===== config.mk =====
export PLATFORM = asap7
export DESIGN_NAME = dma_row_reader
export DESIGN_NICKNAME = d
export VERILOG_FILES = /design/src/rtl/dma_row_reader.sv
export SDC_FILE = /design/constraint.sdc
export NUM_CORES = 1
export LEC_CHECK = 0
export ABC_AREA = 1
export BUFFER_PORTS_ARGS = -buffer_cell BUFx2_ASAP7_75t_R
export CORE_MARGIN = 1
export CORE_UTILIZATION = 52
export CORNER = WC
export DETAILED_ROUTE_END_ITERATION = 8
export PLACE_DENSITY = 0.89
export SLEW_MARGIN = 15
export SYNTH_ARGS = -nofsm -noshare
export SYNTH_HDL_FRONTEND = slang
export SYNTH_SLANG_ARGS = --single-unit

===== constraint.sdc =====
# times in ps, capacitances in fF
create_clock -name clk -period 560 [get_ports clk]
set_clock_uncertainty 20 [all_clocks]
set_input_delay 0 -clock clk [delete_from_list [all_inputs] [get_ports clk]]
set_output_delay 0 -clock clk [all_outputs]
set_load 3 [all_outputs]

===== src/rtl/dma_row_reader.sv =====
// Read-side row DMA: fetches rowSize/blockSize consecutive RAM words and packs them into one row.
// Optional DMA_RD_CHECKSUM_EN adds a checksum output (XOR of all captured blocks).
module dma_row_reader #(
    parameter int blockSize = 16,
    parameter int rowSize   = 512
) (
    input  logic                 clk,
    input  logic                 rst,
    input  logic                 dma_enable,
    input  logic [15:0]          base_address,
    output logic                 ram_enable,
    output logic                 write,
    output logic [15:0]          address,
    input  logic [blockSize-1:0] ram_data,
    output logic [rowSize-1:0]   row_out,
    output logic                 busy,
`ifdef DMA_RD_CHECKSUM_EN
    output logic [blockSize-1:0] checksum,
`endif
    output logic                 done
);

    localparam int NBLK  = rowSize / blockSize;
    localparam int CNT_W = $clog2(NBLK + 1);

    typedef enum logic [1:0] {
        IDLE  = 2'd0,
        ISSUE = 2'd1,
        DRAIN = 2'd2,
        DONE  = 2'd3
    } state_t;

    state_t             state_q, state_d;
    logic               ram_enable_q, ram_enable_d;
    logic [15:0]        address_q, address_d;
    logic [CNT_W-1:0]   issue_cnt_q, issue_cnt_d;
    logic [CNT_W-1:0]   cap_cnt_q, cap_cnt_d;
    logic               rd_pend_q;
    logic [rowSize-1:0] row_q, row_d;
`ifdef DMA_RD_CHECKSUM_EN
    logic [blockSize-1:0] cs_q, cs_d;
`endif

    always_ff @(posedge clk) begin
        if (rst) begin
            state_q      <= IDLE;
            ram_enable_q <= 1'b0;
            address_q    <= '0;
            issue_cnt_q  <= '0;
            cap_cnt_q    <= '0;
            rd_pend_q    <= 1'b0;
            row_q        <= '0;
`ifdef DMA_RD_CHECKSUM_EN
            cs_q         <= '0;
`endif
        end else begin
            state_q      <= state_d;
            ram_enable_q <= ram_enable_d;
            address_q    <= address_d;
            issue_cnt_q  <= issue_cnt_d;
            cap_cnt_q    <= cap_cnt_d;
            // RAM returns data one cycle after an enabled address.
            rd_pend_q    <= ram_enable_q;
            row_q        <= row_d;
`ifdef DMA_RD_CHECKSUM_EN
            cs_q         <= cs_d;
`endif
        end
    end

    always_comb begin
        state_d      = state_q;
        ram_enable_d = ram_enable_q;
        address_d    = address_q;
        issue_cnt_d  = issue_cnt_q;
        cap_cnt_d    = cap_cnt_q;
        row_d        = row_q;
`ifdef DMA_RD_CHECKSUM_EN
        cs_d         = cs_q;
`endif

        case (state_q)
            IDLE: begin
                if (dma_enable) begin
                    state_d      = ISSUE;
                    ram_enable_d = 1'b1;
                    address_d    = base_address;
                    issue_cnt_d  = CNT_W'(1);
                    cap_cnt_d    = '0;
`ifdef DMA_RD_CHECKSUM_EN
                    cs_d         = '0;
`endif
                end
            end
            ISSUE: begin
                // issue_cnt_q counts addresses already presented, including the current one.
                if (issue_cnt_q == CNT_W'(NBLK)) begin
                    state_d      = DRAIN;
                    ram_enable_d = 1'b0;
                end else begin
                    address_d   = address_q + 16'd1;
                    issue_cnt_d = issue_cnt_q + CNT_W'(1);
                end
            end
            DRAIN: begin
                state_d = DONE;
            end
            DONE: begin
                state_d = IDLE;
            end
            default: begin
                state_d = IDLE;
            end
        endcase

        if (rd_pend_q) begin
            row_d[int'(cap_cnt_q) * blockSize +: blockSize] = ram_data;
            cap_cnt_d = cap_cnt_q + CNT_W'(1);
`ifdef DMA_RD_CHECKSUM_EN
            cs_d = cs_q ^ ram_data;
`endif
        end
    end

    assign ram_enable = ram_enable_q;
    assign write      = 1'b0;
    assign address    = address_q;
    assign row_out    = row_q;
    assign busy       = (state_q != IDLE);
    assign done       = (state_q == DONE);
`ifdef DMA_RD_CHECKSUM_EN
    assign checksum   = cs_q;
`endif

endmodule


===== asap7_excerpts/config.mk =====
# Some lines of asap7/config.mk
# The design's config.mk overrides what is set with ?=.
export DONT_USE_CELLS          = *x1p*_ASAP7* *xp*_ASAP7*
export DONT_USE_CELLS          += SDF* ICG*
export IO_PLACER_H             ?= M4
export IO_PLACER_V             ?= M5
export MIN_ROUTING_LAYER       ?= M2
export MIN_CLK_ROUTING_LAYER   ?= M4
export MAX_ROUTING_LAYER       ?= M7

===== asap7_excerpts/tech.lef =====
# Some lines of asap7/lef/asap7_tech_1x_201209.lef
LAYER M1
  TYPE ROUTING ;
  DIRECTION VERTICAL ;
  PITCH 0.036 ;
  WIDTH 0.018 ;
END M1
LAYER M2
  TYPE ROUTING ;
  DIRECTION HORIZONTAL ;
  WIDTH 0.018 ;
  PITCH 0.045 0.036 ;
END M2
LAYER M3
  TYPE ROUTING ;
  DIRECTION VERTICAL ;
  PITCH 0.036 ;
  WIDTH 0.018 ;
END M3
LAYER M4
  TYPE ROUTING ;
  DIRECTION HORIZONTAL ;
  PITCH 0.048 ;
  WIDTH 0.024 ;
END M4
LAYER M5
  TYPE ROUTING ;
  DIRECTION VERTICAL ;
  PITCH 0.048 ;
  WIDTH 0.024 ;
END M5
LAYER M6
  TYPE ROUTING ;
  DIRECTION HORIZONTAL ;
  PITCH 0.064 ;
  WIDTH 0.032 ;
END M6
LAYER M7
  TYPE ROUTING ;
  DIRECTION VERTICAL ;
  PITCH 0.064 ;
  WIDTH 0.032 ;
  TYPE ROUTING ;
  DIRECTION VERTICAL ;
END M7
# Some lines of asap7/lef/asap7sc7p5t_28_R_1x_220121a.lef
SITE asap7sc7p5t
  CLASS CORE ;
  SIZE 0.054 BY 0.270 ;
END asap7sc7p5t

===== asap7_excerpts/setRC.tcl =====
# Some lines of asap7/setRC.tcl
# kohm/um and fF/um, for estimates until the routed wires are extracted.
set_layer_rc -layer M2 -resistance 4.62311E-02 -capacitance 1.84542E-01
set_layer_rc -layer M3 -resistance 3.63251E-02 -capacitance 1.53955E-01
set_layer_rc -layer M4 -resistance 2.03083E-02 -capacitance 1.89434E-01
set_layer_rc -layer M5 -resistance 1.93005E-02 -capacitance 1.71593E-01
set_layer_rc -layer M6 -resistance 1.18619E-02 -capacitance 1.76146E-01
set_layer_rc -layer M7 -resistance 1.25311E-02 -capacitance 1.47030E-01
set_wire_rc -signal -resistance 3.23151E-02 -capacitance 1.73323E-01
set_wire_rc -clock -resistance 5.13971E-02 -capacitance 1.44549E-01

===== asap7_excerpts/cells.lib =====
/* An excerpt, not the whole library; the values are those that the flow read. Cells: for some kinds
   of gate, the type with the most total area after synthesis of run 1. Some cells of the worst
   setup path after synthesis of run 1 are included. Some of that path's arcs have their delay
   table, with only the index points near the path's slews and loads. Further tables are examples,
   with their first few index points only. Units and nominal conditions, the same in each file, are
   given once. Everything else is left out. */
/* asap7/lib/NLDM/asap7sc7p5t_AO_RVT_SS_nldm_211120.lib.gz */
library (asap7sc7p5t_AO_RVT_SS_nldm_211120) {
  delay_model : table_lookup;
  capacitive_load_unit (1,ff);
  leakage_power_unit : "1pW";
  time_unit : "1ps";
  voltage_unit : "1V";
  nom_temperature : 100;
  nom_voltage : 0.63;
  operating_conditions (PVT_0P63V_100C) {
    process : 1;
    temperature : 100;
    voltage : 0.63;
  }
  cell (AOI21x1_ASAP7_75t_R) {
    area : 0.11664;
    leakage_power () {
      value : 1808.77;
    }
    pin (Y) {
      direction : output;
      function : "(!A1 * !B) + (!A2 * !B)";
      max_capacitance : 23.04;
    }
    pin (A1) {
      direction : input;
      capacitance : 1.02945;
      rise_capacitance : 1.02081;
      fall_capacitance : 1.02945;
    }
    pin (A2) {
      direction : input;
      capacitance : 0.885352;
      rise_capacitance : 0.885352;
      fall_capacitance : 0.883103;
    }
    pin (B) {
      direction : input;
      capacitance : 1.06635;
      rise_capacitance : 1.06635;
      fall_capacitance : 1.06424;
    }
  }
}
/* asap7/lib/NLDM/asap7sc7p5t_INVBUF_RVT_SS_nldm_220122.lib.gz */
library (asap7sc7p5t_INVBUF_RVT_SS_nldm_211120) {
  lu_table_template (delay_template_7x7_x1) {
    variable_1 : input_net_transition;
    variable_2 : total_output_net_capacitance;
  }
  cell (BUFx6f_ASAP7_75t_R) {
    area : 0.1458;
    pin (Y) {
      direction : output;
      function : "A";
      max_capacitance : 184.32;
      timing () {
        related_pin : "A";
        timing_sense : positive_unate;
        timing_type : combinational;
        cell_rise (delay_template_7x7_x1) {
          index_1 ("40, 80");
          index_2 ("2.88, 5.76, 11.52");
          values ( \
            "32.6793, 36.4116, 43.1712", \
            "41.9632, 45.89, 52.7456" \
          );
        }
      }
    }
    pin (A) {
      direction : input;
      capacitance : 1.11924;
      rise_capacitance : 1.11924;
      fall_capacitance : 1.11802;
    }
  }
}
/* asap7/lib/NLDM/asap7sc7p5t_OA_RVT_SS_nldm_211120.lib.gz */
library (asap7sc7p5t_OA_RVT_SS_nldm_211120) {
  lu_table_template (delay_template_7x7_x1) {
    variable_1 : input_net_transition;
    variable_2 : total_output_net_capacitance;
  }
  cell (OAI21x1_ASAP7_75t_R) {
    area : 0.11664;
    pin (Y) {
      direction : output;
      function : "(!A1 * !A2) + (!B)";
      max_capacitance : 46.08;
      timing () {
        related_pin : "A2";
        timing_sense : negative_unate;
        timing_type : combinational;
        cell_rise (delay_template_7x7_x1) {
          index_1 ("40, 80");
          index_2 ("5.76, 11.52");
          values ( \
            "56.1437, 92.663", \
            "66.335, 102.907" \
          );
        }
      }
    }
    pin (A1) {
      direction : input;
      capacitance : 1.02824;
      rise_capacitance : 1.02824;
      fall_capacitance : 1.01848;
    }
    pin (A2) {
      direction : input;
      capacitance : 0.874367;
      rise_capacitance : 0.874367;
      fall_capacitance : 0.872499;
    }
    pin (B) {
      direction : input;
      capacitance : 1.16756;
      rise_capacitance : 1.16664;
      fall_capacitance : 1.16756;
    }
  }
}
/* asap7/lib/NLDM/asap7sc7p5t_SEQ_RVT_SS_nldm_220123.lib */
library (asap7sc7p5t_SEQ_RVT_SS_nldm_220123) {
  lu_table_template (delay_template_7x7) {
    variable_1 : input_net_transition;
    variable_2 : total_output_net_capacitance;
  }
  power_lut_template (passive_power_template_7x1) {
    variable_1 : input_transition_time;
  }
  cell (DFFHQNx1_ASAP7_75t_R) {
    area : 0.2916;
    leakage_power () {
      value : 3148.24;
    }
    pin (QN) {
      direction : output;
      function : "IQN";
      max_capacitance : 46.08;
      timing () {
        related_pin : "CLK";
        timing_sense : non_unate;
        timing_type : rising_edge;
        cell_fall (delay_template_7x7) {
          index_1 ("5, 10, 20");
          index_2 ("1.44, 2.88, 5.76");
          values ( \
            "77.2515, 90.3294, 109.369", \
            "79.0601, 92.1511, 111.196", \
            "82.6789, 95.7604, 114.813" \
          );
        }
      }
    }
    pin (CLK) {
      direction : input;
      capacitance : 0.446638;
      rise_capacitance : 0.446567;
      fall_capacitance : 0.446638;
      internal_power () {
        when : "(!D * !QN)";
        fall_power (passive_power_template_7x1) {
          index_1 ("5, 10, 20");
          values ( \
            "0.451302, 0.449199, 0.445102" \
          );
        }
      }
    }
    pin (D) {
      direction : input;
      capacitance : 0.524726;
      rise_capacitance : 0.524726;
      fall_capacitance : 0.518657;
    }
    ff (IQN,IQNN) {
      clocked_on : "CLK";
      next_state : "!D";
    }
  }
}
/* asap7/lib/NLDM/asap7sc7p5t_SIMPLE_RVT_SS_nldm_211120.lib.gz */
library (asap7sc7p5t_SIMPLE_RVT_SS_nldm_211120) {
  lu_table_template (delay_template_7x7_x1) {
    variable_1 : input_net_transition;
    variable_2 : total_output_net_capacitance;
  }
  power_lut_template (power_template_7x7_x1) {
    variable_1 : input_transition_time;
    variable_2 : total_output_net_capacitance;
  }
  cell (NAND2x1_ASAP7_75t_R) {
    area : 0.08748;
    leakage_power () {
      value : 1019.9;
    }
    pin (Y) {
      direction : output;
      function : "(!A) + (!B)";
      max_capacitance : 46.08;
    }
    pin (A) {
      direction : input;
      capacitance : 0.924899;
      rise_capacitance : 0.924899;
      fall_capacitance : 0.89242;
    }
    pin (B) {
      direction : input;
      capacitance : 0.924444;
      rise_capacitance : 0.924352;
      fall_capacitance : 0.924444;
    }
  }
  cell (NOR2x1_ASAP7_75t_R) {
    area : 0.08748;
    leakage_power () {
      value : 1352.53;
    }
    pin (Y) {
      direction : output;
      function : "(!A * !B)";
      max_capacitance : 46.08;
      internal_power () {
        related_pin : "B";
        rise_power (power_template_7x7_x1) {
          index_1 ("5, 10");
          index_2 ("0.72, 1.44");
          values ( \
            "0.179063, 0.181669", \
            "0.174262, 0.177388" \
          );
        }
      }
    }
    pin (A) {
      direction : input;
      capacitance : 0.940205;
      rise_capacitance : 0.913092;
      fall_capacitance : 0.940205;
    }
    pin (B) {
      direction : input;
      capacitance : 0.955654;
      rise_capacitance : 0.955654;
      fall_capacitance : 0.953931;
    }
  }
  cell (NOR2x2_ASAP7_75t_R) {
    area : 0.1458;
    pin (Y) {
      direction : output;
      function : "(!A * !B)";
      max_capacitance : 92.16;
      timing () {
        related_pin : "A";
        timing_sense : negative_unate;
        timing_type : combinational;
        cell_fall (delay_template_7x7_x1) {
          index_1 ("40, 80");
          index_2 ("2.88, 5.76, 11.52");
          values ( \
            "28.217, 35.8655, 49.7861", \
            "38.6908, 49.063, 65.4783" \
          );
        }
      }
    }
    pin (A) {
      direction : input;
      capacitance : 1.81013;
      rise_capacitance : 1.75854;
      fall_capacitance : 1.81013;
    }
    pin (B) {
      direction : input;
      capacitance : 1.92722;
      rise_capacitance : 1.92722;
      fall_capacitance : 1.9247;
    }
  }
}

Cells and area after synthesis of run 1, for the excerpt's cell types.
Instances and area: DFFHQNx1 (count 544, area 158.630 µm²); NOR2x1 (count 535, area 46.802 µm²); NAND2x1 (count 531, area 46.452 µm²); AOI21x1 (count 327, area 38.141 µm²); OAI21x1 (count 297, area 34.642 µm²); NOR2x2 (count 14, area 2.041 µm²); BUFx6f (count 8, area 1.166 µm²); other types (30) (count 1321, area 96.884 µm²); total (count 3577, area 424.759 µm²).

Slew, load and delay along the worst setup path after synthesis of run 1. No wires, ideal clock.

Kind: flip-flop to flip-flop. Clock arrival at the launching flip-flop: 0.0 ps.

Arcs: DFFHQNx1 (arc CLK to QN, edges rise to fall, input slew 0.0 ps, output load 4.79 fF, cell delay 101.1 ps, arrival at the output 101.1 ps); NAND2x2 (arc A to Y, edges fall to rise, input slew 72.6 ps, output load 8.15 fF, cell delay 61.5 ps, arrival at the output 162.6 ps); NOR2x2 (arc A to Y, edges rise to fall, input slew 78.5 ps, output load 3.88 fF, cell delay 41.9 ps, arrival at the output 204.4 ps); OAI21x1 (arc A2 to Y, edges fall to rise, input slew 42.3 ps, output load 5.81 fF, cell delay 57.0 ps, arrival at the output 261.5 ps); NOR3x2 (arc A to Y, edges rise to fall, input slew 98.7 ps, output load 5.51 fF, cell delay 52.3 ps, arrival at the output 313.7 ps); BUFx12f (arc A to Y, edges fall to fall, input slew 61.6 ps, output load 18.10 fF, cell delay 48.4 ps, arrival at the output 362.1 ps); NAND2x2 (arc B to Y, edges fall to rise, input slew 25.3 ps, output load 8.01 fF, cell delay 41.3 ps, arrival at the output 403.4 ps); BUFx6f (arc A to Y, edges rise to rise, input slew 73.9 ps, output load 10.19 fF, cell delay 49.7 ps, arrival at the output 453.1 ps); OAI21x1 (arc A2 to Y, edges rise to fall, input slew 31.8 ps, output load 1.92 fF, cell delay 23.2 ps, arrival at the output 476.3 ps); NOR2x2 (arc B to Y, edges fall to rise, input slew 42.6 ps, output load 0.52 fF, cell delay 16.9 ps, arrival at the output 493.2 ps).

Arrival time: 493.2 ps. Data required time: 510.0 ps. Setup slack: 16.7 ps.

==> results.py, run 1 <==
metrics = {
    "logic_synthesis": {
        "ys_warn_count": 1,
        "async_flop_share_pct": 0,
        "seq_area_frac_synth_pct": 37.3,
        "syn-num-nets": 3612,
        "ys_types": 37,
        "synth.avg_cell_area_um2": 0.119,
        "yosysMostFrequentCell": "INVx1",
        "synth_common_cells": "INVx1 (610), DFFHQNx1 (544), NOR2x1 (535)",
        "synthFlopType": "DFFHQNx1",
        "syn_area_um2": 425,
        "yosysTopAreaCell": "DFFHQNx1",
        "yosys-top-cells-area": "DFFHQNx1 (37%), NOR2x1 (11%), NAND2x1 (11%), AOI21x1 (9.0%), OAI21x1 (8.2%)",
        "ys_seq_elements": 544,
        "synth.top_cell.area_share_pct": 37.3,
        "synth_cells": 3577,
    },
    "floorplan": {
        "die_h_um": 30.6,
        "core_um2": 808,
        "start_util_pct": 52.5,
        "die_w_um": 30.6,
        "die_area_um2": 935,
        "num_rows": 105,
        "boundaryPins": 567,
    },
    "global_routing": {
        "grt_pass1_wl_um": 18300,
        "overflow": 0,
        "use_m2_pct": 35.0,
        "use_m4_pct": 6.08,
        "use_m3_pct": 33.8,
        "grt_max_degree": 58,
        "grt_pass1_vias": 29600,
        "grt.busiest_layer": "M2",
        "track_usage_pct": 16.1,
    },
    "sta": {
        "hold_viol": 0,
        "tightestPinTransition_ps": 272,
        "drv_slew": 0,
        "slew_headroom_pct": 15.0,
        "min_period_ps": 555,
        "grt_setup_unrepaired": "true",
        "holdWs_ps": 6.84,
        "max_freq_mhz": 1800,
        "fin_setup_tns_ps": 0,
        "period_share_pct": 99.2,
        "setup_viol": 0,
    },
    "finish": {
        "postLayoutCoreUtil_pct": 62.2,
        "fin_nets": 4361,
        "multiInputGateArea_um2": 220,
        "instances_no_fill": 4614,
        "layout-drive-gt1-share_pct": 29.0,
        "fillerInstances": 3790,
        "area_delta_synth_final_pct": 18.3,
        "num_antenna_cells": 0,
        "seqCellArea_um2": 159,
        "stdcell_area_um2": 503,
    },
    "setup_path": {
        "path_class": "flop to flop",
        "startpoint": "cap_cnt_q[1]",
        "critPathCaptureType": "flop",
        "critical_path.max_fanout": 11,
        "crit_path_start_kind": "flop",
        "cp.required_ps": 652,
        "r2r_start": "cap_cnt_q[1]",
        "cp.arrival_ps": 647,
    },
    "drt": {
        "m4_length_um": 2050,
        "postRouteAntennaNets": 0,
        "m3_length_um": 6340,
        "drtIter0Drc": 646,
        "drcViolationCount": 0,
        "viasPerCell": 7.32,
        "drt_wl_total_um": 13000,
        "wl_m2_um": 4100,
        "vias": 33800,
        "wl_per_cell_um": 2.81,
        "firstDrtPassIters": 4,
    },
    "clock_network": {
        "htree_num_levels": 1,
        "clk_latency_ps": 154,
        "clk_path_buf_depth": 3,
        "cts_tree": "done",
        "cts.reportedPaths.clkPinSlew_ps": 26,
        "numCtsBuffers": 31,
        "cts.sinks": 544,
        "cts_root_buf": "BUFx8",
    },
    "power_and_ir_drop": {
        "ir_drop_v": 0.00325,
        "switching_share_pct": 25.4,
        "p_int_mw": 1.38,
        "power_frac_seq_pct": 50.0,
        "p_switching_mw": 0.470,
        "p_leak_nw": 7070,
        "clockPowerShare_pct": 39.6,
        "power.density_mw_per_mm2": 3690,
        "p_comb_share_pct": 10.5,
    },
    "place": {
        "place_area_um2": 472,
        "numPortBuffers": 565,
        "dp_hpwl_um": 9610,
        "numPlacedInstances": 4354,
        "globalplace.congestion": 0.618,
    },
    "job": {
        "cap_viol_max_count": 0,
    },
    "hold_path": {
        "hold_start": "ram_data[9]",
        "worst_hold_path_type": "input pin to flop",
    },
    "outcome": {
        "status": "finished, final reports clean",
    },
}
area by class of cell:
cell class	count	area share [%]
Sequential cell	544	31.6
Clock inverter	12	0.218
Tie cell	1	0.00870
Tap cell	263	1.53
Inverter	629	5.56
Multi-Input combinational cell	2170	43.7
Timing Repair Buffer	949	14.8
Clock buffer	46	2.58
stage by stage:
step	worst slack [ps]	total power [mW]
after floorplan	16.7	1.08
after global placement	-10.9	1.12
after detailed placement	-18.1	1.12
after CTS	0.0883	1.84
after global routing	-3.03	1.88
final	4.54	1.85
final timing paths:
path                                     end  slack [ps]  cells past startpoint
worst max-delay path            row_out[263]           5                      8
worst min-delay path            row_out[505]           7                      6
worst max register to register  row_out[263]           5                      8
worst min register to register  row_out[262]          61                      1
worst max-delay path, stage by stage (launching register included):
cell and delay, ps:
DFFHQNx2 116, NAND2x2 44, NOR2x2 37, BUFx2 57
AO21x1 66, INVx1 38, BUFx3 60, NOR2x1 36
AOI211x1 29
routing by layer:
metal / vias up / part of all wire (%)
M6: 2 / 0.023
M3: 2867 / 49
M2: 18100 / 32
M5: 14 / 3.7
M4: 436 / 16
M1: 12400 / -
M7: - / 0.039
state kept, by name (all words and copies together) (netlist names):
register / count
row_out: 512
address: 16
cap_cnt_q: 6
issue_cnt_q: 6
state_q: 2
ram_enable: 1
rd_pend_q: 1
timing repair:
action	in CTS	in global routing
cloned	0	1
resized for setup	6	22
hold endpoints to repair	394	1
setup endpoints to repair	209	243
pin swaps	7	1
hold buffers	174	1
setup buffers	15	11
kinds of logic after synthesis:
family,Yosys count,share of synthesized area (%)
XOR/XNOR,6,0.227
buffers and inverters,862,11.0
flip-flops,544,37.3
AND/OR/NAND/NOR,1413,31.1
other,1,0.0103
AO/OA/AOI/OAI,751,20.2
placed cells by master, fill, tap and decap left out, types with 6 or more instances in the layout:
master and instances:
AND2x2 134, AND3x1 83, AO21x1 75, AOI211x1 14, AOI21x1 327, BUFx10 7, BUFx16f 28, BUFx2 845
BUFx3 40, BUFx5 7, BUFx6f 53, DFFHQNx1 541, INVx1 607, INVx2 17, INVx3 11, NAND2x1 529
NAND2x2 19, NAND3x1 31, NOR2x1 530, NOR2x2 19, NOR3x1 39, OA211x2 16, OA21x2 21, OAI21x1 297
XOR2x2 6
power groups by stage:
stage	logic (mW)	registers, mW	clock network (mW)
2_1_floorplan	0.128	0.956	0
3_3_place_gp	0.166	0.957	0
3_5_place_dp	0.167	0.957	0
4_1_cts	0.188	0.926	0.729
5_1_grt	0.200	0.925	0.756
6_report	0.194	0.926	0.733
Power figures use the tool's default switching activity.
==> run 2, diff against run 1 <==
Settings changed: CORE_UTILIZATION 52 to 53, CTS_BUF_LIST set to BUFx8_ASAP7_75t_R, PLACE_DENSITY 0.89 to 0.9, SETUP_SLACK_MARGIN set to 30.0.
==> results.py, run 2 (synthesized netlist as in run 1, its figures left out) <==
metrics = {
    "outcome": {
        "status": "finished, final reports clean",
    },
    "finish": {
        "layout-drive-gt1-share_pct": 29.9,
        "area_delta_synth_final_pct": 20.0,
        "fillerInstances": 3771,
        "stdcell_area_um2": 510,
        "largest_register_ffs": 512,
        "mostFrequentLayoutCells": "BUFx2 (791), INVx1 (624), DFFHQNx1 (542)",
        "final_common_cell": "BUFx2",
        "fin_nets": 4392,
        "num_antenna_cells": 0,
        "postLayoutCoreUtil_pct": 64.3,
    },
    "power_and_ir_drop": {
        "power.density_mw_per_mm2": 3680,
        "p_leak_nw": 7260,
        "p_comb_share_pct": 10.4,
        "p_int_mw": 1.39,
        "switching_share_pct": 25.3,
        "finalPower_mw": 1.88,
        "ir_drop_v": 0.00185,
        "clockPowerShare_pct": 40.2,
        "power_frac_seq_pct": 49.4,
        "p_switching_mw": 0.475,
    },
    "setup_path": {
        "cp.required_ps": 659,
        "cp.arrival_ps": 638,
        "rr_worst_depth": 10,
        "r2r_start": "cap_cnt_q[0]",
        "reg2reg_to": "row_out[427]",
        "crit_path_start_kind": "flop",
        "critical_path.max_fanout": 13,
        "critPathCaptureType": "flop",
        "rrSetupSlack_ps": 21,
        "path_class": "flop to flop",
    },
    "sta": {
        "setup_viol": 0,
        "period_share_pct": 96.2,
        "slew_headroom_pct": 17.3,
        "min_period_ps": 539,
        "drv_slew": 0,
        "finalWorstSetupSlack_ps": 21.4,
        "hold_viol": 0,
        "grt_setup_unrepaired": "true",
        "holdWs_ps": 2.71,
        "tightestPinTransition_ps": 265,
        "max_freq_mhz": 1860,
    },
    "floorplan": {
        "core_um2": 793,
        "num_rows": 104,
        "die_area_um2": 919,
        "die_h_um": 30.3,
        "die_w_um": 30.3,
        "start_util_pct": 53.6,
        "boundaryPins": 567,
    },
    "drt": {
        "firstDrtPassIters": 6,
        "wl_per_cell_um": 2.82,
        "vias": 34000,
        "drtIter0Drc": 771,
        "drt_wl_total_um": 13200,
        "drcViolationCount": 0,
        "viasPerCell": 7.29,
        "postRouteAntennaNets": 0,
    },
    "place": {
        "place_area_um2": 472,
        "globalplace.congestion": 0.624,
        "numPortBuffers": 565,
        "dp_hpwl_um": 9530,
        "post-place-ws_ps": -8.53,
    },
    "clock_network": {
        "cts_tree": "done",
        "cts_root_buf": "BUFx8",
        "numCtsBuffers": 69,
        "cts.sinks": 544,
        "htree_num_levels": 3,
        "clk_latency_ps": 130,
        "cts.reportedPaths.clkPinSlew_ps": 24,
        "clk_path_buf_depth": 3,
    },
    "global_routing": {
        "track_usage_pct": 16.6,
        "grt_max_degree": 67,
        "grt_pass1_wl_um": 18600,
        "grt_pass1_vias": 30200,
        "overflow": 0,
    },
    "hold_path": {
        "holdPathEnd": "row_out[356]",
        "hold_start": "ram_data[4]",
        "worst_hold_path_type": "input pin to flop",
        "whs_path_depth": 6,
    },
    "job": {
        "cap_viol_max_count": 0,
    },
}
==> run 2: timing repair <==
item / in CTS / in global routing
setup endpoints to repair: 438 / 386
cloned: 1 / 6
setup buffers: 25 / 46
pin swaps: 11 / 11
hold buffers: 127 / 0
hold endpoints to repair: 238 / 0
==> run 2: power groups by stage <==
| stage | logic [mW] | clock network, mW | registers [mW] |
|---|---|---|---|
| finish | 0.196 | 0.754 | 0.926 |
| global route | 0.201 | 0.780 | 0.926 |
| CTS | 0.188 | 0.748 | 0.927 |
| detailed placement | 0.169 | 0 | 0.957 |
| global placement | 0.168 | 0 | 0.957 |
| floorplan | 0.128 | 0 | 0.956 |
==> run 2: final cells by class <==
| cell class | instances | area [um2] | share of cell area, % |
|---|---|---|---|
| multi-input combinational | 2171 | 222 | 43.5 |
| sequential | 544 | 159 | 31.1 |
| timing repair buffer | 941 | 77.0 | 15.1 |
| inverter | 629 | 28.1 | 5.50 |
| clock buffer | 85 | 14.9 | 2.92 |
| tap | 261 | 7.61 | 1.49 |
| clock inverter | 35 | 1.92 | 0.378 |
| tie | 1 | 0.0437 | 0.00858 |
==> run 2: worst max-delay path by stage <==
| stage | from | to | slack, ps | depth (start not counted) |
|---|---|---|---|---|
| after floorplan | cap_cnt_q[0] | row_out[416] | 18 | 9 |
| after global placement | cap_cnt_q[1] | row_out[401] | 5 | 9 |
| after detailed placement | cap_cnt_q[0] | row_out[180] | -9 | 9 |
| after CTS | cap_cnt_q[2] | row_out[485] | 17 | 8 |
| after global routing | cap_cnt_q[0] | row_out[427] | 12 | 10 |
| final | cap_cnt_q[0] | row_out[427] | 21 | 10 |
==> run 2: through the flow <==
step | TNS, ps | instances
global route | 0 | 4667
finish | 0 | 4667
floorplan | 0 | 3577
detailed placement | -106 | 4342
CTS | 0 | 4615
global placement | 0 | 4342
==> run 2: critical path: stages, from the launching register on <==
cell and delay [ps]:
DFFHQNx1 101, BUFx2 50, INVx3 27, NOR2x2 34, NAND2x2 48, NOR2x2 48, INVx2 51, BUFx4f 62
OAI21x1 24, NAND2x1 29, NOR2x2 26
==> run 2: routing by layer <==
layer  part of all wire [%]  global-route usage, %  wire length (um)
M2                       30                   34.2              3980
M3                       49                   34.5              6400
M5                      4.2                   4.28               555
M6                    0.046                      0                 6
M7                    0.068                      0                 9
M4                       17                   7.76              2220
==> run 3, diff against run 2 <==
Settings changed: CORE_UTILIZATION 53 to 51, PLACE_DENSITY 0.9 to 0.85.
Clock period 560 ps to 580 ps, I/O delays scaled along.
==> results.py, run 3 (synthesized netlist as in run 1, its figures left out) <==
metrics = {
    "finish": {
        "area_delta_synth_final_pct": 18.4,
        "final_common_cell": "BUFx2",
        "multiInputGateArea_um2": 221,
        "postLayoutCoreUtil_pct": 61.0,
        "instances_no_fill": 4625,
        "seqCellArea_um2": 159,
        "num_antenna_cells": 0,
        "largest_register_ffs": 512,
        "fillerInstances": 4107,
        "layout-drive-gt1-share_pct": 28.8,
        "fin_nets": 4345,
        "mostFrequentLayoutCells": "BUFx2 (784), INVx1 (624), DFFHQNx1 (541)",
    },
    "setup_path": {
        "cp_slowest_cell": "DFFHQNx2",
        "crit_path_start_kind": "flop",
        "cp.arrival_ps": 638,
        "critical_path.max_fanout": 17,
        "path_class": "flop to flop",
        "rrSetupSlack_ps": 20,
        "startpoint": "cap_cnt_q[0]",
        "path_cells": "NAND2x2 -> NOR3x2 -> OAI21x1 -> BUFx6f -> NOR2x1 -> BUFx4f -> AO21x1 -> AOI21x1",
        "cp.required_ps": 658,
        "worstSetupEndpoint": "row_out[79]",
        "rr_worst_depth": 8,
        "r2r_start": "cap_cnt_q[0]",
        "slowest_delay_ps": 115,
        "critPathCaptureType": "flop",
        "reg2reg_to": "row_out[79]",
    },
    "sta": {
        "slew_headroom_pct": 17.3,
        "grt_setup_unrepaired": "true",
        "hold_viol": 0,
        "period_share_pct": 96.5,
        "finalWorstSetupSlack_ps": 20.5,
        "max_freq_mhz": 1790,
        "tightestPinTransition_ps": 265,
        "drv_slew": 0,
        "holdWs_ps": 11.5,
        "min_period_ps": 560,
        "setup_viol": 0,
    },
    "place": {
        "globalplace.congestion": 0.610,
        "dp_hpwl_um": 9530,
        "numPlacedInstances": 4327,
        "numPortBuffers": 565,
        "post-place-ws_ps": -22.5,
    },
    "global_routing": {
        "overflow": 0,
        "grt_pass1_wl_um": 18400,
        "grt_pass1_vias": 29500,
        "track_usage_pct": 15.9,
        "grt_max_degree": 60,
    },
    "clock_network": {
        "cts_tree": "done",
        "clk_path_buf_depth": 3,
        "htree_num_levels": 3,
        "cts.sinks": 544,
        "clk_latency_ps": 131,
        "numCtsBuffers": 70,
        "cts.reportedPaths.clkPinSlew_ps": 23,
        "cts_root_buf": "BUFx8",
    },
    "drt": {
        "top_layer": "M6",
        "m4_length_um": 2010,
        "firstDrtPassIters": 4,
        "m3_length_um": 6300,
        "wl_m2_um": 4200,
        "drcViolationCount": 0,
        "drtIter0Drc": 651,
        "drt_wl_total_um": 13000,
        "vias": 33400,
        "viasPerCell": 7.21,
        "wl_per_cell_um": 2.80,
        "postRouteAntennaNets": 0,
    },
    "hold_path": {
        "worst_hold_path_type": "input pin to flop",
    },
    "floorplan": {
        "start_util_pct": 51.6,
        "core_um2": 824,
        "num_rows": 106,
        "die_area_um2": 952,
        "boundaryPins": 567,
        "die_h_um": 30.9,
        "die_w_um": 30.9,
    },
    "job": {
        "cap_viol_max_count": 0,
    },
    "power_and_ir_drop": {
        "p_leak_nw": 7020,
        "finalPower_mw": 1.83,
        "ir_drop_v": 0.00185,
        "power.density_mw_per_mm2": 3640,
    },
    "outcome": {
        "status": "finished, final reports clean",
    },
}
-- run 3: changes by cell type in the layout (fill, tap and decap cells not counted), moves of 5 or more --
cell     previous run  this run
BUFx2             791       784
BUFx3              49        38
BUFx12f             5         0
BUFx6f             68        54
NAND2x2            32        23
BUFx10              6         1
INVx3              16         8
NAND2x1           516       526
-- run 3: power breakdown --
group	internal (mW)	switching, mW	total, mW
clock network	0.417	0.335	0.752
registers	0.887	0.00608	0.895
logic	0.0585	0.121	0.185
-- run 3: what timing repair did --
| item | in CTS | in global routing |
|---|---|---|
| setup buffers | 14 | 25 |
| cloned | 2 | 2 |
| pin swaps | 8 | 7 |
| endpoints found under the hold margin | 229 | 1 |
| hold buffers | 133 | 1 |
| setup endpoints to repair | 444 | 342 |
-- run 3: how the worst min path moves through the flow --
stage                    start            to  slack (ps)  depth (start not counted)
6_report       base_address[8]    address[8]          11                          8
5_1_grt           ram_data[12]   row_out[12]           4                          5
4_1_cts            ram_data[7]  row_out[391]         0.2                          6
3_5_place_dp   base_address[6]    address[6]          20                          3
3_3_place_gp   base_address[6]    address[6]          20                          3
2_1_floorplan      ram_data[4]  row_out[356]          -9                          2
-- run 3: final cells by class --
type / instances / area share, %
clock buffers: 89 / 3.10
inverters: 629 / 5.56
multi-input cells: 2173 / 43.9
tie cells: 1 / 0.00870
clock inverters: 32 / 0.423
well taps: 266 / 1.54
repair buffers: 891 / 14.0
flip-flops and latches: 544 / 31.6
-- run 3: metrics by stage --
step / instance area, um2 / setup TNS (ps)
4_1_cts: 499 / 0
3_3_place_gp: 469 / -65.9
5_1_grt: 503 / 0
2_1_floorplan: 425 / 0
3_5_place_dp: 469 / -426
6_report: 503 / 0
-- run 3: critical path: cells and delay by family (launching register included) --
| family | cells | cell delay, ps |
|---|---|---|
| AND/OR/NAND/NOR | 3 | 149 |
| flip-flops | 1 | 115 |
| AO/OA/AOI/OAI | 3 | 111 |
| buffers and inverters | 2 | 118 |
-- run 3: per-layer routing --
metal | up-vias | track usage [%]
M3 | 2685 | 32.7
M7 | - | 0
M2 | 17800 | 34.0
M5 | 10 | 3.72
M6 | 0 | 0
M1 | 12300 | -
M4 | 473 | 6.91
